[src/rtl/pipeline_if_stage_if.sv]
// Instruction-memory fetch bus between the IF stage (master) and instruction memory (slave).
interface pipeline_if_stage_if;
  logic        imem_req;
  logic [63:0] imem_addr;
  logic        imem_ready;
  logic [31:0] imem_rdata;

  modport master (
    output imem_req,
    output imem_addr,
    input  imem_ready,
    input  imem_rdata
  );

  modport slave (
    input  imem_req,
    input  imem_addr,
    output imem_ready,
    output imem_rdata
  );
endinterface

[src/rtl/pipeline_if_stage.sv]
// Instruction-fetch stage: PC sequencing, memory handshake, redirect and registered output to ID.
// Optional one-entry skid buffer enabled by defining IF_SKID_BUF_EN.
module pipeline_if_stage #(
  parameter logic [63:0] RESET_PC = 64'h0,
  parameter logic [31:0] NOP_INST = 32'h00000013
) (
  input  logic                 clk,
  input  logic                 reset,
  input  logic                 stall,
  input  logic                 redirect_valid,
  input  logic [63:0]          redirect_pc,
  pipeline_if_stage_if.master  imem,
  output logic [31:0]          instruction_IF,
  output logic [63:0]          pc_IF,
  output logic                 valid_IF
);

`ifdef IF_SKID_BUF_EN
  typedef enum logic [1:0] {BOOT, FETCH, BUF} state_t;
`else
  typedef enum logic {BOOT, FETCH} state_t;
`endif

  state_t      state, state_nx;
  logic [63:0] pc_p0, pc_nx;
  logic [31:0] inst_nx;
  logic [63:0] pcif_nx;
  logic        vld_nx;
  logic        accept;

`ifdef IF_SKID_BUF_EN
  logic [31:0] buf_inst_p1;
  logic [63:0] buf_pc_p1;
  logic        buf_load;
`endif

  function automatic logic [63:0] align_pc(input logic [63:0] a);
    return a & ~64'h3;
  endfunction

  assign imem.imem_addr = pc_p0;
  assign accept         = imem.imem_req & imem.imem_ready;

  // Request is withheld during reset so nothing is fetched before BOOT.
  always_comb begin
    imem.imem_req = 1'b0;
    if (!reset && state == FETCH) begin
`ifdef IF_SKID_BUF_EN
      imem.imem_req = 1'b1;
`else
      imem.imem_req = ~stall;
`endif
    end
  end

  always_comb begin
    state_nx = state;
    pc_nx    = pc_p0;
    inst_nx  = instruction_IF;
    pcif_nx  = pc_IF;
    vld_nx   = valid_IF;
`ifdef IF_SKID_BUF_EN
    buf_load = 1'b0;
`endif
    if (redirect_valid) begin
      pc_nx    = align_pc(redirect_pc);
      vld_nx   = 1'b0;
      inst_nx  = NOP_INST;
      state_nx = FETCH;
    end
`ifdef IF_SKID_BUF_EN
    else if (state == BUF) begin
      if (!stall) begin
        inst_nx  = buf_inst_p1;
        pcif_nx  = buf_pc_p1;
        vld_nx   = 1'b1;
        state_nx = FETCH;
      end
    end
`endif
    else begin
      if (state == BOOT) state_nx = FETCH;
      if (!stall) begin
        if (accept) begin
          inst_nx = imem.imem_rdata;
          pcif_nx = pc_p0;
          vld_nx  = 1'b1;
          pc_nx   = pc_p0 + 64'd4;
        end else begin
          inst_nx = NOP_INST;
          vld_nx  = 1'b0;
        end
      end
`ifdef IF_SKID_BUF_EN
      else if (accept) begin
        buf_load = 1'b1;
        pc_nx    = pc_p0 + 64'd4;
        state_nx = BUF;
      end
`endif
    end
  end

  // Fetch PC and IF/ID output registers
  always_ff @(posedge clk) begin
    if (reset) begin
      state          <= BOOT;
      pc_p0          <= RESET_PC;
      valid_IF       <= 1'b0;
      instruction_IF <= NOP_INST;
      pc_IF          <= 64'h0;
    end else begin
      state          <= state_nx;
      pc_p0          <= pc_nx;
      valid_IF       <= vld_nx;
      instruction_IF <= inst_nx;
      pc_IF          <= pcif_nx;
    end
  end

`ifdef IF_SKID_BUF_EN
  // Skid buffer payload; occupancy is tracked by the BUF state alone
  always_ff @(posedge clk) begin
    if (buf_load) begin
      buf_inst_p1 <= imem.imem_rdata;
      buf_pc_p1   <= pc_p0;
    end
  end
`endif

endmodule

[src/flat_wrapper.sv]
// flat-port wrapper written by rule: the top's interface ports become plain ports
module pipeline_if_stage_flat 
#(
  parameter logic [63:0] RESET_PC = 64'h0,
  parameter logic [31:0] NOP_INST = 32'h00000013
)
  (clk, reset, stall, redirect_valid, redirect_pc, instruction_IF, pc_IF, valid_IF, imem_imem_req, imem_imem_addr, imem_imem_ready, imem_imem_rdata);
  pipeline_if_stage_if imem_i ();
  input  logic clk;
  input  logic reset;
  input  logic stall;
  input  logic redirect_valid;
  input  logic [63:0] redirect_pc;
  output logic [31:0] instruction_IF;
  output logic [63:0] pc_IF;
  output logic valid_IF;
  output wire logic [$bits(imem_i.imem_req)-1:0] imem_imem_req;
  output wire logic [$bits(imem_i.imem_addr)-1:0] imem_imem_addr;
  input wire logic [$bits(imem_i.imem_ready)-1:0] imem_imem_ready;
  input wire logic [$bits(imem_i.imem_rdata)-1:0] imem_imem_rdata;
  assign imem_imem_req = imem_i.imem_req;
  assign imem_imem_addr = imem_i.imem_addr;
  assign imem_i.imem_ready = imem_imem_ready;
  assign imem_i.imem_rdata = imem_imem_rdata;
  pipeline_if_stage #(.RESET_PC(RESET_PC), .NOP_INST(NOP_INST)) u_core (.clk(clk), .reset(reset), .stall(stall), .redirect_valid(redirect_valid), .redirect_pc(redirect_pc), .imem(imem_i), .instruction_IF(instruction_IF), .pc_IF(pc_IF), .valid_IF(valid_IF));
endmodule
[config.mk]
export PLATFORM = asap7
export DESIGN_NAME = pipeline_if_stage_flat
export DESIGN_NICKNAME = d
export VERILOG_FILES = /design/src/rtl/pipeline_if_stage_if.sv /design/src/rtl/pipeline_if_stage.sv /design/src/flat_wrapper.sv
export SDC_FILE = /design/constraint.sdc
export NUM_CORES = 1
export LEC_CHECK = 0
export BUFFER_PORTS_ARGS = -buffer_cell BUFx2_ASAP7_75t_R
export CORE_ASPECT_RATIO = 0.9
export CORE_MARGIN = 1.5
export CORE_UTILIZATION = 50
export CORNER = BC
export DETAILED_ROUTE_END_ITERATION = 6
export PLACE_DENSITY = 0.77
export SYNTH_ARGS = -nofsm -noshare
export SYNTH_HDL_FRONTEND = slang
export SYNTH_SLANG_ARGS = --single-unit
[constraint.sdc]
# times in ps, capacitances in fF
create_clock -name clk -period 560 [get_ports clk]
set_input_delay 140 -clock clk [delete_from_list [all_inputs] [get_ports clk]]
set_output_delay 140 -clock clk [all_outputs]
set_load 1 [all_outputs]
==> results.sh, run 1 <==
export IMPL_drc=0
export IMPL_finalSetupTns_ps=0
export IMPL_skew_ps=4.682
export IMPL_worst_path_max_fanout=34
export IMPL_power_density_mw_per_mm2=7079
export IMPL_slew_violations=0
export IMPL_n_antenna_cell=0
export IMPL_drive_above_1_share_pct=38.71
export IMPL_syn2layout_area_growth_pct=18.88
export IMPL_grt_usage_pct=11.42
export IMPL_dp_cells=1362
export IMPL_setup_viol=0
export IMPL_ir_worst_vdd_mv=2.872
export IMPL_core_area_sq_um=250.2
export IMPL_pre_cts_ws_ps=143.0
export IMPL_cp_arrival_ps=280
export IMPL_grt_pass1_wl_microns=5244
export IMPL_vias=10903
export IMPL_wl_per_cell_microns=2.526
export IMPL_hold_viol_final=0
export IMPL_die_y_microns=18.19
export IMPL_ys_seq_elements=158
export IMPL_fmax_mhz=2383
export IMPL_netlist_instances=1070
export IMPL_rr_startpoint="u_core.imem.imem_addr[2]"
export IMPL_cp_data_required_time_ps=420
export IMPL_cts_hold_buf=0
export IMPL_setup_ws_ps=140.4
export IMPL_worst_setup_path_start_kind="primary input"
export IMPL_initial_core_util_pct=51.26
export IMPL_power_total_w=0.001079
export IMPL_portBuffers=256
export IMPL_dp_hpwl_microns=2619
export IMPL_yosysUniqueCellTypes=35
export IMPL_dieWidth_microns=19.88
export IMPL_synth_area_sq_um=128.2
export IMPL_critPathKind="primary input to output pin"
export IMPL_outcome="completed"
export IMPL_min_from="u_core.pc_IF[47]"
export IMPL_cts_clk_slew_worst_paths_ps=16
export IMPL_clkSinkCount=158
export IMPL_hold_class="flip-flop to flip-flop"
export IMPL_grt_setup_unrepaired="no"
export IMPL_relSlewSlack_pct=18.00
export IMPL_clockBufferDepth=2
export IMPL_avgSynthCellArea_sq_um=0.1199
export IMPL_yosys_warnings=1
export IMPL_cts_buffers_inserted=17
export IMPL_insertion_delay_ps=64
export IMPL_fin_cells=1394
export IMPL_p_leak_nw=95.18
export IMPL_postCtsSetupBuffers=0
export IMPL_vias_per_cell=7.821
export IMPL_tightest_slew_ps=262.4
export IMPL_fin_crit_ps=419.6
export IMPL_ys_seq_area_share_pct=35.93
export IMPL_ioPinCount=263
export IMPL_setup_worst_path_start="reset"
export IMPL_dieArea_sq_um=361.7
export IMPL_grt_overflow=0
export IMPL_drtIter0Drc=331
export IMPL_cts_tree="built"
export IMPL_grt_pass1_vias=9795
export IMPL_h_tree_depth=4
export IMPL_root_buffer="BUFx4"
export IMPL_row_count=55
export IMPL_cap_violations=0
export IMPL_drt_first_pass_iters=4
export IMPL_drt_wl_total_microns=3521
export IMPL_nNetsFinal=1372
export IMPL_cts_resized=0
export IMPL_endpoint_kind="output pin"
export IMPL_routabilityCongestion=0.6191
export IMPL_finalCritPeriodShare_pct=74.93
export IMPL_ant_nets=0
export IMPL_grt_max_degree=134
-- cell usage in the layout, fill, tap and decap left out, types with 12 or more instances in the layout --
cell      count
BUFx2       256
INVx1       169
DFFHQNx1    158
OR3x1        76
OA211x2      74
NAND2x1      72
AND2x2       63
OR4x1        53
NOR2x1       46
AND3x1       43
AO22x1       35
OR2x2        25
AO21x1       22
OR5x1        19
AO221x1      16
BUFx10       16
XNOR2x2      15
NOR3x1       15
AOI21x1      12
-- cells by family after synthesis --
kind of cell	count (synthesis)	synth area share (%)
compound gates	197	18.60
buf+inv	256	10.81
xor+xnor	15	1.876
other cells	1	0.03411
flops	158	35.93
simple gates	443	32.75
-- metal layers --
metal / track usage, % / routed length [microns]
M2: 26.32 / 1277
M3: 20.92 / 1525
M4: 5.213 / 514
M5: 3.697 / 203
M6: 0 / 0
M7: 0 / 0
-- where the power goes --
part | internal [W] | leakage (nW) | switching, W
sequential | 0.000443 | 25.7 | 0.0000233
clock | 0.000284 | 6.26 | 0.000211
combinational | 0.0000615 | 63.2 | 0.0000566
total | 0.000788 | 95.2 | 0.000291
-- cell usage after synthesis (all sizes together) --
cell type	count	area [sq um]
INV	170	7.436
DFFHQN	158	46.07
BUF	86	6.430
OR3	80	7.086
OA211	74	8.631
NAND2	72	6.299
AND2	63	5.511
OR4	55	5.628
NOR2	46	4.024
AND3	43	3.762
AO22	35	4.593
OR2	25	2.187
AO21	22	1.925
OR5	19	2.216
AO221	16	2.333
NOR3	15	2.406
XNOR2	15	2.406
AOI21	12	1.400
AND4	11	1.123
AND5	11	1.283
OA21	11	1.123
AO32	9	1.050
OAI21	8	0.9331
AO31	3	0.6998
AOI211	3	0.5249
NAND3	3	0.4811
AO222	2	0.3499
AOI22	1	0.1458
OAI22	1	0.1458
TIELO	1	0.04374
-- stage by stage --
step	utilization (%)	cell area [sq um]	hold WS, ps
floorplan	-	128.4	39.05
CTS	60.94	152.5	41.07
detailed placement	57.86	144.8	40.24
finish	60.94	152.5	40.29
global placement	57.86	144.8	40.32
global route	60.94	152.5	41.55
-- final cells by class --
type,instances,area [sq um]
clock buffer,21,5.118
clock inverter,11,2.595
fill,1374,97.73
inverter,170,7.450
multi-input combinational,655,68.28
sequential,158,46.07
tap,110,3.208
tie,4,0.1750
timing repair buffer,265,19.57
-- flip-flops by register name, summed over array words and instances, names as in the netlist --
| name | count |
|---|---|
| u_core.state | 1 |
| u_core.valid_IF | 1 |
| u_core.instruction_IF | 32 |
| u_core.pc_IF | 62 |
| u_core.imem.imem_addr | 62 |
-- worst paths after layout --
kind	endpoint	slack [ps]	cells past startpoint
worst max-delay path	imem_imem_req	140	4
worst max register to register	u_core.imem.imem_addr[45]	304	5
worst min register to register	u_core.pc_IF[47]	40	1
worst min-delay path	u_core.pc_IF[47]	40	1
-- critical path: stages --
cell and delay [ps]:
BUFx2 49, INVx2 38, AND2x2 27, BUFx2 15
No activity file was read; power rests on OpenSTA's default activity.
==> run 2, diff against run 1 <==
Settings changed: CORE_UTILIZATION 50 to 49, PLACE_DENSITY 0.77 to 0.78.
Clock period 560 ps to 383 ps, I/O delays scaled along.
==> results.sh, run 2 (synthesis results as in run 1) <==
export IMPL_mostFrequentLayoutCells="BUFx2 (256), INVx1 (169), DFFHQNx1 (158), OR3x1 (76), OA211x2 (74)"
export IMPL_portBuffers=256
export IMPL_drt_first_pass_iters=4
export IMPL_h_tree_depth=4
export IMPL_grt_pass1_vias=9701
export IMPL_p_comb_share_pct=11.5
export IMPL_finalSetupTns_ps=0
export IMPL_finalCritPeriodShare_pct=70.28
export IMPL_pre_cts_ws_ps=70.94
export IMPL_ant_nets=0
export IMPL_p_sw_share_pct=27.51
export IMPL_worst_setup_path_start_kind="primary input"
export IMPL_grt_max_degree=73
export IMPL_root_buffer="BUFx4"
export IMPL_cts_buffers_inserted=17
export IMPL_core_area_sq_um=257.2
export IMPL_cp_common_cell="BUFx2"
export IMPL_p_leak_nw=95.47
export IMPL_postCtsSetupBuffers=0
export IMPL_n_antenna_cell=0
export IMPL_dp_hpwl_microns=2679
export IMPL_cts_clk_slew_worst_paths_ps=15
export IMPL_cts_resized=0
export IMPL_clkSinkCount=158
export IMPL_clockBufferDepth=2
export IMPL_syn2layout_area_growth_pct=18.89
export IMPL_outcome="completed"
export IMPL_dieWidth_microns=20.05
export IMPL_grt_overflow=0
export IMPL_grt_setup_unrepaired="no"
export IMPL_worst_path_max_fanout=14
export IMPL_ir_worst_vdd_mv=3.973
export IMPL_grt_pass1_wl_microns=5343
export IMPL_row_count=56
export IMPL_insertion_delay_ps=65
export IMPL_p_int_w=0.001099
export IMPL_endpoint_kind="output pin"
export IMPL_cp_arrival_ps=173
export IMPL_die_y_microns=18.35
export IMPL_nNetsFinal=1379
export IMPL_drtIter0Drc=354
export IMPL_fin_crit_ps=269.2
export IMPL_critPathKind="primary input to output pin"
export IMPL_slowest_delay_ps=29
export IMPL_final_core_util_pct=59.29
export IMPL_vias=11046
export IMPL_hold_viol_final=0
export IMPL_cp_data_required_time_ps=287
export IMPL_slowest_stage="BUFx2"
export IMPL_setup_ws_ps=113.8
export IMPL_dieArea_sq_um=367.9
export IMPL_p_switching_w=0.0004173
export IMPL_drive_above_1_share_pct=39.04
export IMPL_tightest_slew_ps=152.3
export IMPL_hold_ws_ps=40.94
export IMPL_cts_hold_buf=0
export IMPL_vias_per_cell=7.873
export IMPL_wl_per_cell_microns=2.553
export IMPL_slew_violations=0
export IMPL_cap_violations=0
export IMPL_relSlewSlack_pct=52.39
export IMPL_setup_viol=0
export IMPL_drc=0
export IMPL_drt_wl_total_microns=3582
export IMPL_power_density_mw_per_mm2=9946
export IMPL_fmax_mhz=3715
export IMPL_ioPinCount=263
export IMPL_initial_core_util_pct=49.86
export IMPL_grt_usage_pct=11.27
export IMPL_mostFrequentLayoutCell="BUFx2"
export IMPL_cts_tree="built"
export IMPL_skew_ps=5.031
export IMPL_seqPwrFrac_pct=45.0
export IMPL_hold_class="flip-flop to flip-flop"
export IMPL_routabilityCongestion=0.6221
export IMPL_clockPowerShare_pct=43.6
export IMPL_worstPathCellList="BUFx2 > INVx2 > AND2x2 > BUFx2"
[run 2: cell count changes in the layout (fill, tap and decap cells not counted), sizes merged]
cell,previous run,this run
BUF,286,292
INV,175,177
CKINVDC,6,5
[run 2: power by group through the flow]
stage	combinational (W)	sequential [W]	clock, W
6_report	0.000174	0.000682	0.000661
5_1_grt	0.000183	0.000683	0.000677
2_1_floorplan	0.000126	0.000689	0
3_5_place_dp	0.000174	0.000701	0
4_1_cts	0.000174	0.000682	0.000661
3_3_place_gp	0.000172	0.000701	0
[run 2: worst paths after layout]
kind | startpoint | end | slack [ps] | depth (start not counted)
setup / recovery | reset | imem_imem_req | 114 | 4
hold / removal | u_core.pc_IF[47] | u_core.pc_IF[47] | 41 | 1
setup reg to reg | u_core.imem.imem_addr[2] | u_core.imem.imem_addr[33] | 132 | 5
hold reg to reg | u_core.pc_IF[47] | u_core.pc_IF[47] | 41 | 1
[run 2: cell type report]
cell class,instances,area (sq um)
inverters,170,7.450
fillers,1394,104.7
repair buffers,272,20.35
well taps,112,3.266
flip-flops and latches,158,46.07
clock inverters,12,2.406
tie cells,4,0.1750
multi-input cells,655,68.28
clock buffers,20,4.476
[run 2: layer usage]
metal,track usage [%],routed length (microns),share of wire [%],up-vias
M1,-,-,-,4109
M2,25.60,1289,36,5725
M3,20.78,1586,44,1017
M4,4.888,508,14,187
M5,4.172,196,5.5,4
M6,0,0,0,4
M7,0,0,0,-
[run 2: per-stage QoR]
step                       power, W  instance area [sq um]  std cells
after floorplan           0.0008151                  128.4       1073
after global placement    0.0008736                  145.6       1371
after detailed placement  0.0008748                  145.6       1371
after CTS                  0.001517                  152.5       1403
after global routing       0.001543                  152.5       1403
final                      0.001517                  152.5       1403
[run 2: critical path, delay by kind of cell]
| kind | cells | cell delay, ps |
|---|---|---|
| AND/OR/NAND/NOR | 1 | 18 |
| buffers and inverters | 3 | 57 |
==> run 3, diff against run 2 <==
Settings changed: ABC_AREA set to 1, CORE_UTILIZATION 49 to 50, PLACE_DENSITY 0.78 to 0.76.
Clock period 383 ps to 250 ps, I/O delays scaled along.
==> results.sh, run 3 <==
export IMPL_insertion_delay_ps=66
export IMPL_grt_setup_unrepaired="no"
export IMPL_postCtsSetupBuffers=0
export IMPL_dp_hpwl_microns=2785
export IMPL_skew_ps=5.012
export IMPL_worst_path_max_fanout=33
export IMPL_grt_pass1_vias=10096
export IMPL_synth_most_common_cell="INVx1"
export IMPL_clockBufferDepth=2
export IMPL_ant_nets=0
export IMPL_r2r_worst_path_cells=8
export IMPL_ir_worst_vdd_mv=5.937
export IMPL_mostFrequentLayoutCells="BUFx2 (256), INVx1 (240), NAND2x1 (163), DFFHQNx1 (158), NOR2x1 (142)"
export IMPL_grt_usage_pct=10.75
export IMPL_clkSinkCount=158
export IMPL_setup_viol=0
export IMPL_root_buffer="BUFx4"
export IMPL_worstPathCellList="NOR3x2 > BUFx4f > BUFx2"
export IMPL_nNetsFinal=1556
export IMPL_cts_tree="built"
export IMPL_cp_arrival_ps=176
export IMPL_initial_core_util_pct=50.54
export IMPL_power_total_w=0.002266
export IMPL_wl_per_cell_microns=2.245
export IMPL_slowest_stage="DFFHQNx1"
export IMPL_relSlewSlack_pct=7.878
export IMPL_ioPinCount=263
export IMPL_hold_class="primary input to flip-flop"
export IMPL_avgSynthCellArea_sq_um=0.1156
export IMPL_vias_per_cell=6.849
export IMPL_drt_wl_total_microns=3561
export IMPL_die_y_microns=19.07
export IMPL_routabilityCongestion=0.6089
export IMPL_p_sw_share_pct=29.33
export IMPL_power_density_mw_per_mm2=13490
export IMPL_slowest_delay_ps=45
export IMPL_cts_buffers_inserted=17
export IMPL_dieWidth_microns=20.86
export IMPL_hold_path_depth=3
export IMPL_h_tree_depth=4
export IMPL_slew_violations=0
export IMPL_portBuffers=256
export IMPL_yosys_warnings=1
export IMPL_mostFrequentLayoutCell="BUFx2"
export IMPL_dieArea_sq_um=397.7
export IMPL_ys_seq_elements=158
export IMPL_tightest_slew_ps=294.8
export IMPL_n_antenna_cell=0
export IMPL_finalCritPeriodShare_pct=95.21
export IMPL_cap_violations=0
export IMPL_hold_viol_final=0
export IMPL_drive_above_1_share_pct=33.58
export IMPL_yosysUniqueCellTypes=29
export IMPL_fmax_mhz=4201
export IMPL_synth_area_sq_um=143.5
export IMPL_outcome="completed"
export IMPL_drc=0
export IMPL_synth_common_cells="INVx1 (241), NAND2x1 (163), DFFHQNx1 (158)"
export IMPL_p_leak_nw=98.53
export IMPL_synth_area_leaders="DFFHQNx1 (32%), NAND2x1 (9.9%), AOI21x1 (8.8%)"
export IMPL_syn2layout_area_growth_pct=17.03
export IMPL_p_comb_share_pct=12.8
export IMPL_critPathKind="flip-flop to output pin"
export IMPL_drtIter0Drc=155
export IMPL_synth_ff_type="DFFHQNx1"
export IMPL_worst_setup_path_start_kind="flip-flop"
export IMPL_vias=10863
export IMPL_netlist_instances=1241
export IMPL_finalSetupTns_ps=0
export IMPL_synth_async_reset_ratio_pct=0
export IMPL_crit_cells=3
export IMPL_seqPwrFrac_pct=45.7
export IMPL_endpoint_kind="output pin"
export IMPL_crit_buf_inv=2
export IMPL_critPathTopFamily="buffers and inverters"
export IMPL_wl_m3_microns=1576
export IMPL_cp_data_required_time_ps=188
export IMPL_cts_clk_slew_worst_paths_ps=16
export IMPL_fin_crit_ps=238.0
export IMPL_clockPowerShare_pct=41.6
export IMPL_fillers=1608
export IMPL_core_area_sq_um=283.9
export IMPL_p_int_w=0.001601
export IMPL_grt_max_degree=71
export IMPL_m4_length_microns=416
export IMPL_grt_overflow=0
export IMPL_drt_first_pass_iters=4
export IMPL_synth_top_area_share_pct=32.11
export IMPL_wl_m2_microns=1394
export IMPL_row_count=59
export IMPL_grt_pass1_wl_microns=5426
export IMPL_ys_seq_area_share_pct=32.11
export IMPL_p_switching_w=0.0006647
export IMPL_synth_top_area_cell="DFFHQNx1"
==> run 3: layout make-up <==
type / instances / area [sq um] / share of cell area, %
Inverter: 244 / 10.73 / 6.391
Tap cell: 118 / 3.441 / 2.049
Sequential cell: 158 / 46.07 / 27.44
Timing Repair Buffer: 275 / 20.78 / 12.37
Clock buffer: 19 / 3.878 / 2.310
Multi-Input combinational cell: 755 / 80.34 / 47.84
Clock inverter: 13 / 2.508 / 1.493
Tie cell: 4 / 0.1750 / 0.1042
==> run 3: kinds of logic after synthesis <==
logic type      Yosys count  synth area share (%)
buf+inv                 327                 11.87
compound gates          293                 25.43
other cells               1               0.03048
xor+xnor                  4                0.4471
flops                   158                 32.11
simple gates            458                 30.11
==> run 3: final timing paths <==
check / end / from / slack, ps
setup / recovery: imem_imem_req / u_core.state / 12
hold / removal: u_core.imem.imem_addr[5] / redirect_pc[5] / 11
hold reg to reg: u_core.pc_IF[63] / u_core.pc_IF[63] / 41
setup reg to reg: u_core.imem.imem_addr[60] / u_core.imem.imem_addr[3] / 16
==> run 3: timing repair <==
item                       4_1_cts  5_1_grt
setup endpoints to repair        0        1
hold buffers                     0        0
resized for setup                0        1
==> run 3: metrics by stage <==
step | setup WS, ps | hold slack (ps) | instances | utilization [%] | instance area [sq um]
floorplan | 32.71 | 39.06 | 1244 | - | 143.6
finish | 11.97 | 10.99 | 1586 | 59.15 | 167.9
CTS | 6.407 | 9.978 | 1586 | 59.14 | 167.9
global placement | 14.45 | 40.31 | 1554 | 56.89 | 161.5
global route | 4.419 | 8.048 | 1586 | 59.15 | 167.9
detailed placement | 13.97 | 40.26 | 1554 | 56.89 | 161.5
==> run 3: power groups by stage <==
stage / logic, W / registers, W / clock network (W)
4_1_cts: 0.000288 / 0.00104 / 0.000948
5_1_grt: 0.000305 / 0.00104 / 0.000980
3_3_place_gp: 0.000286 / 0.00107 / 0
3_5_place_dp: 0.000287 / 0.00107 / 0
2_1_floorplan: 0.000218 / 0.00105 / 0
6_report: 0.000290 / 0.00103 / 0.000942
==> run 3: metal layers <==
metal  GRT usage, %  share of wire, %
M6                0                 0
M3            19.78                44
M5            3.207               4.9
M2            25.04                39
M7                0                 0
M4            4.892                12
==> run 3: worst min-delay path, stage by stage <==
cell and delay (ps):
BUFx2 11, AOI22x1 8, AOI21x1 7
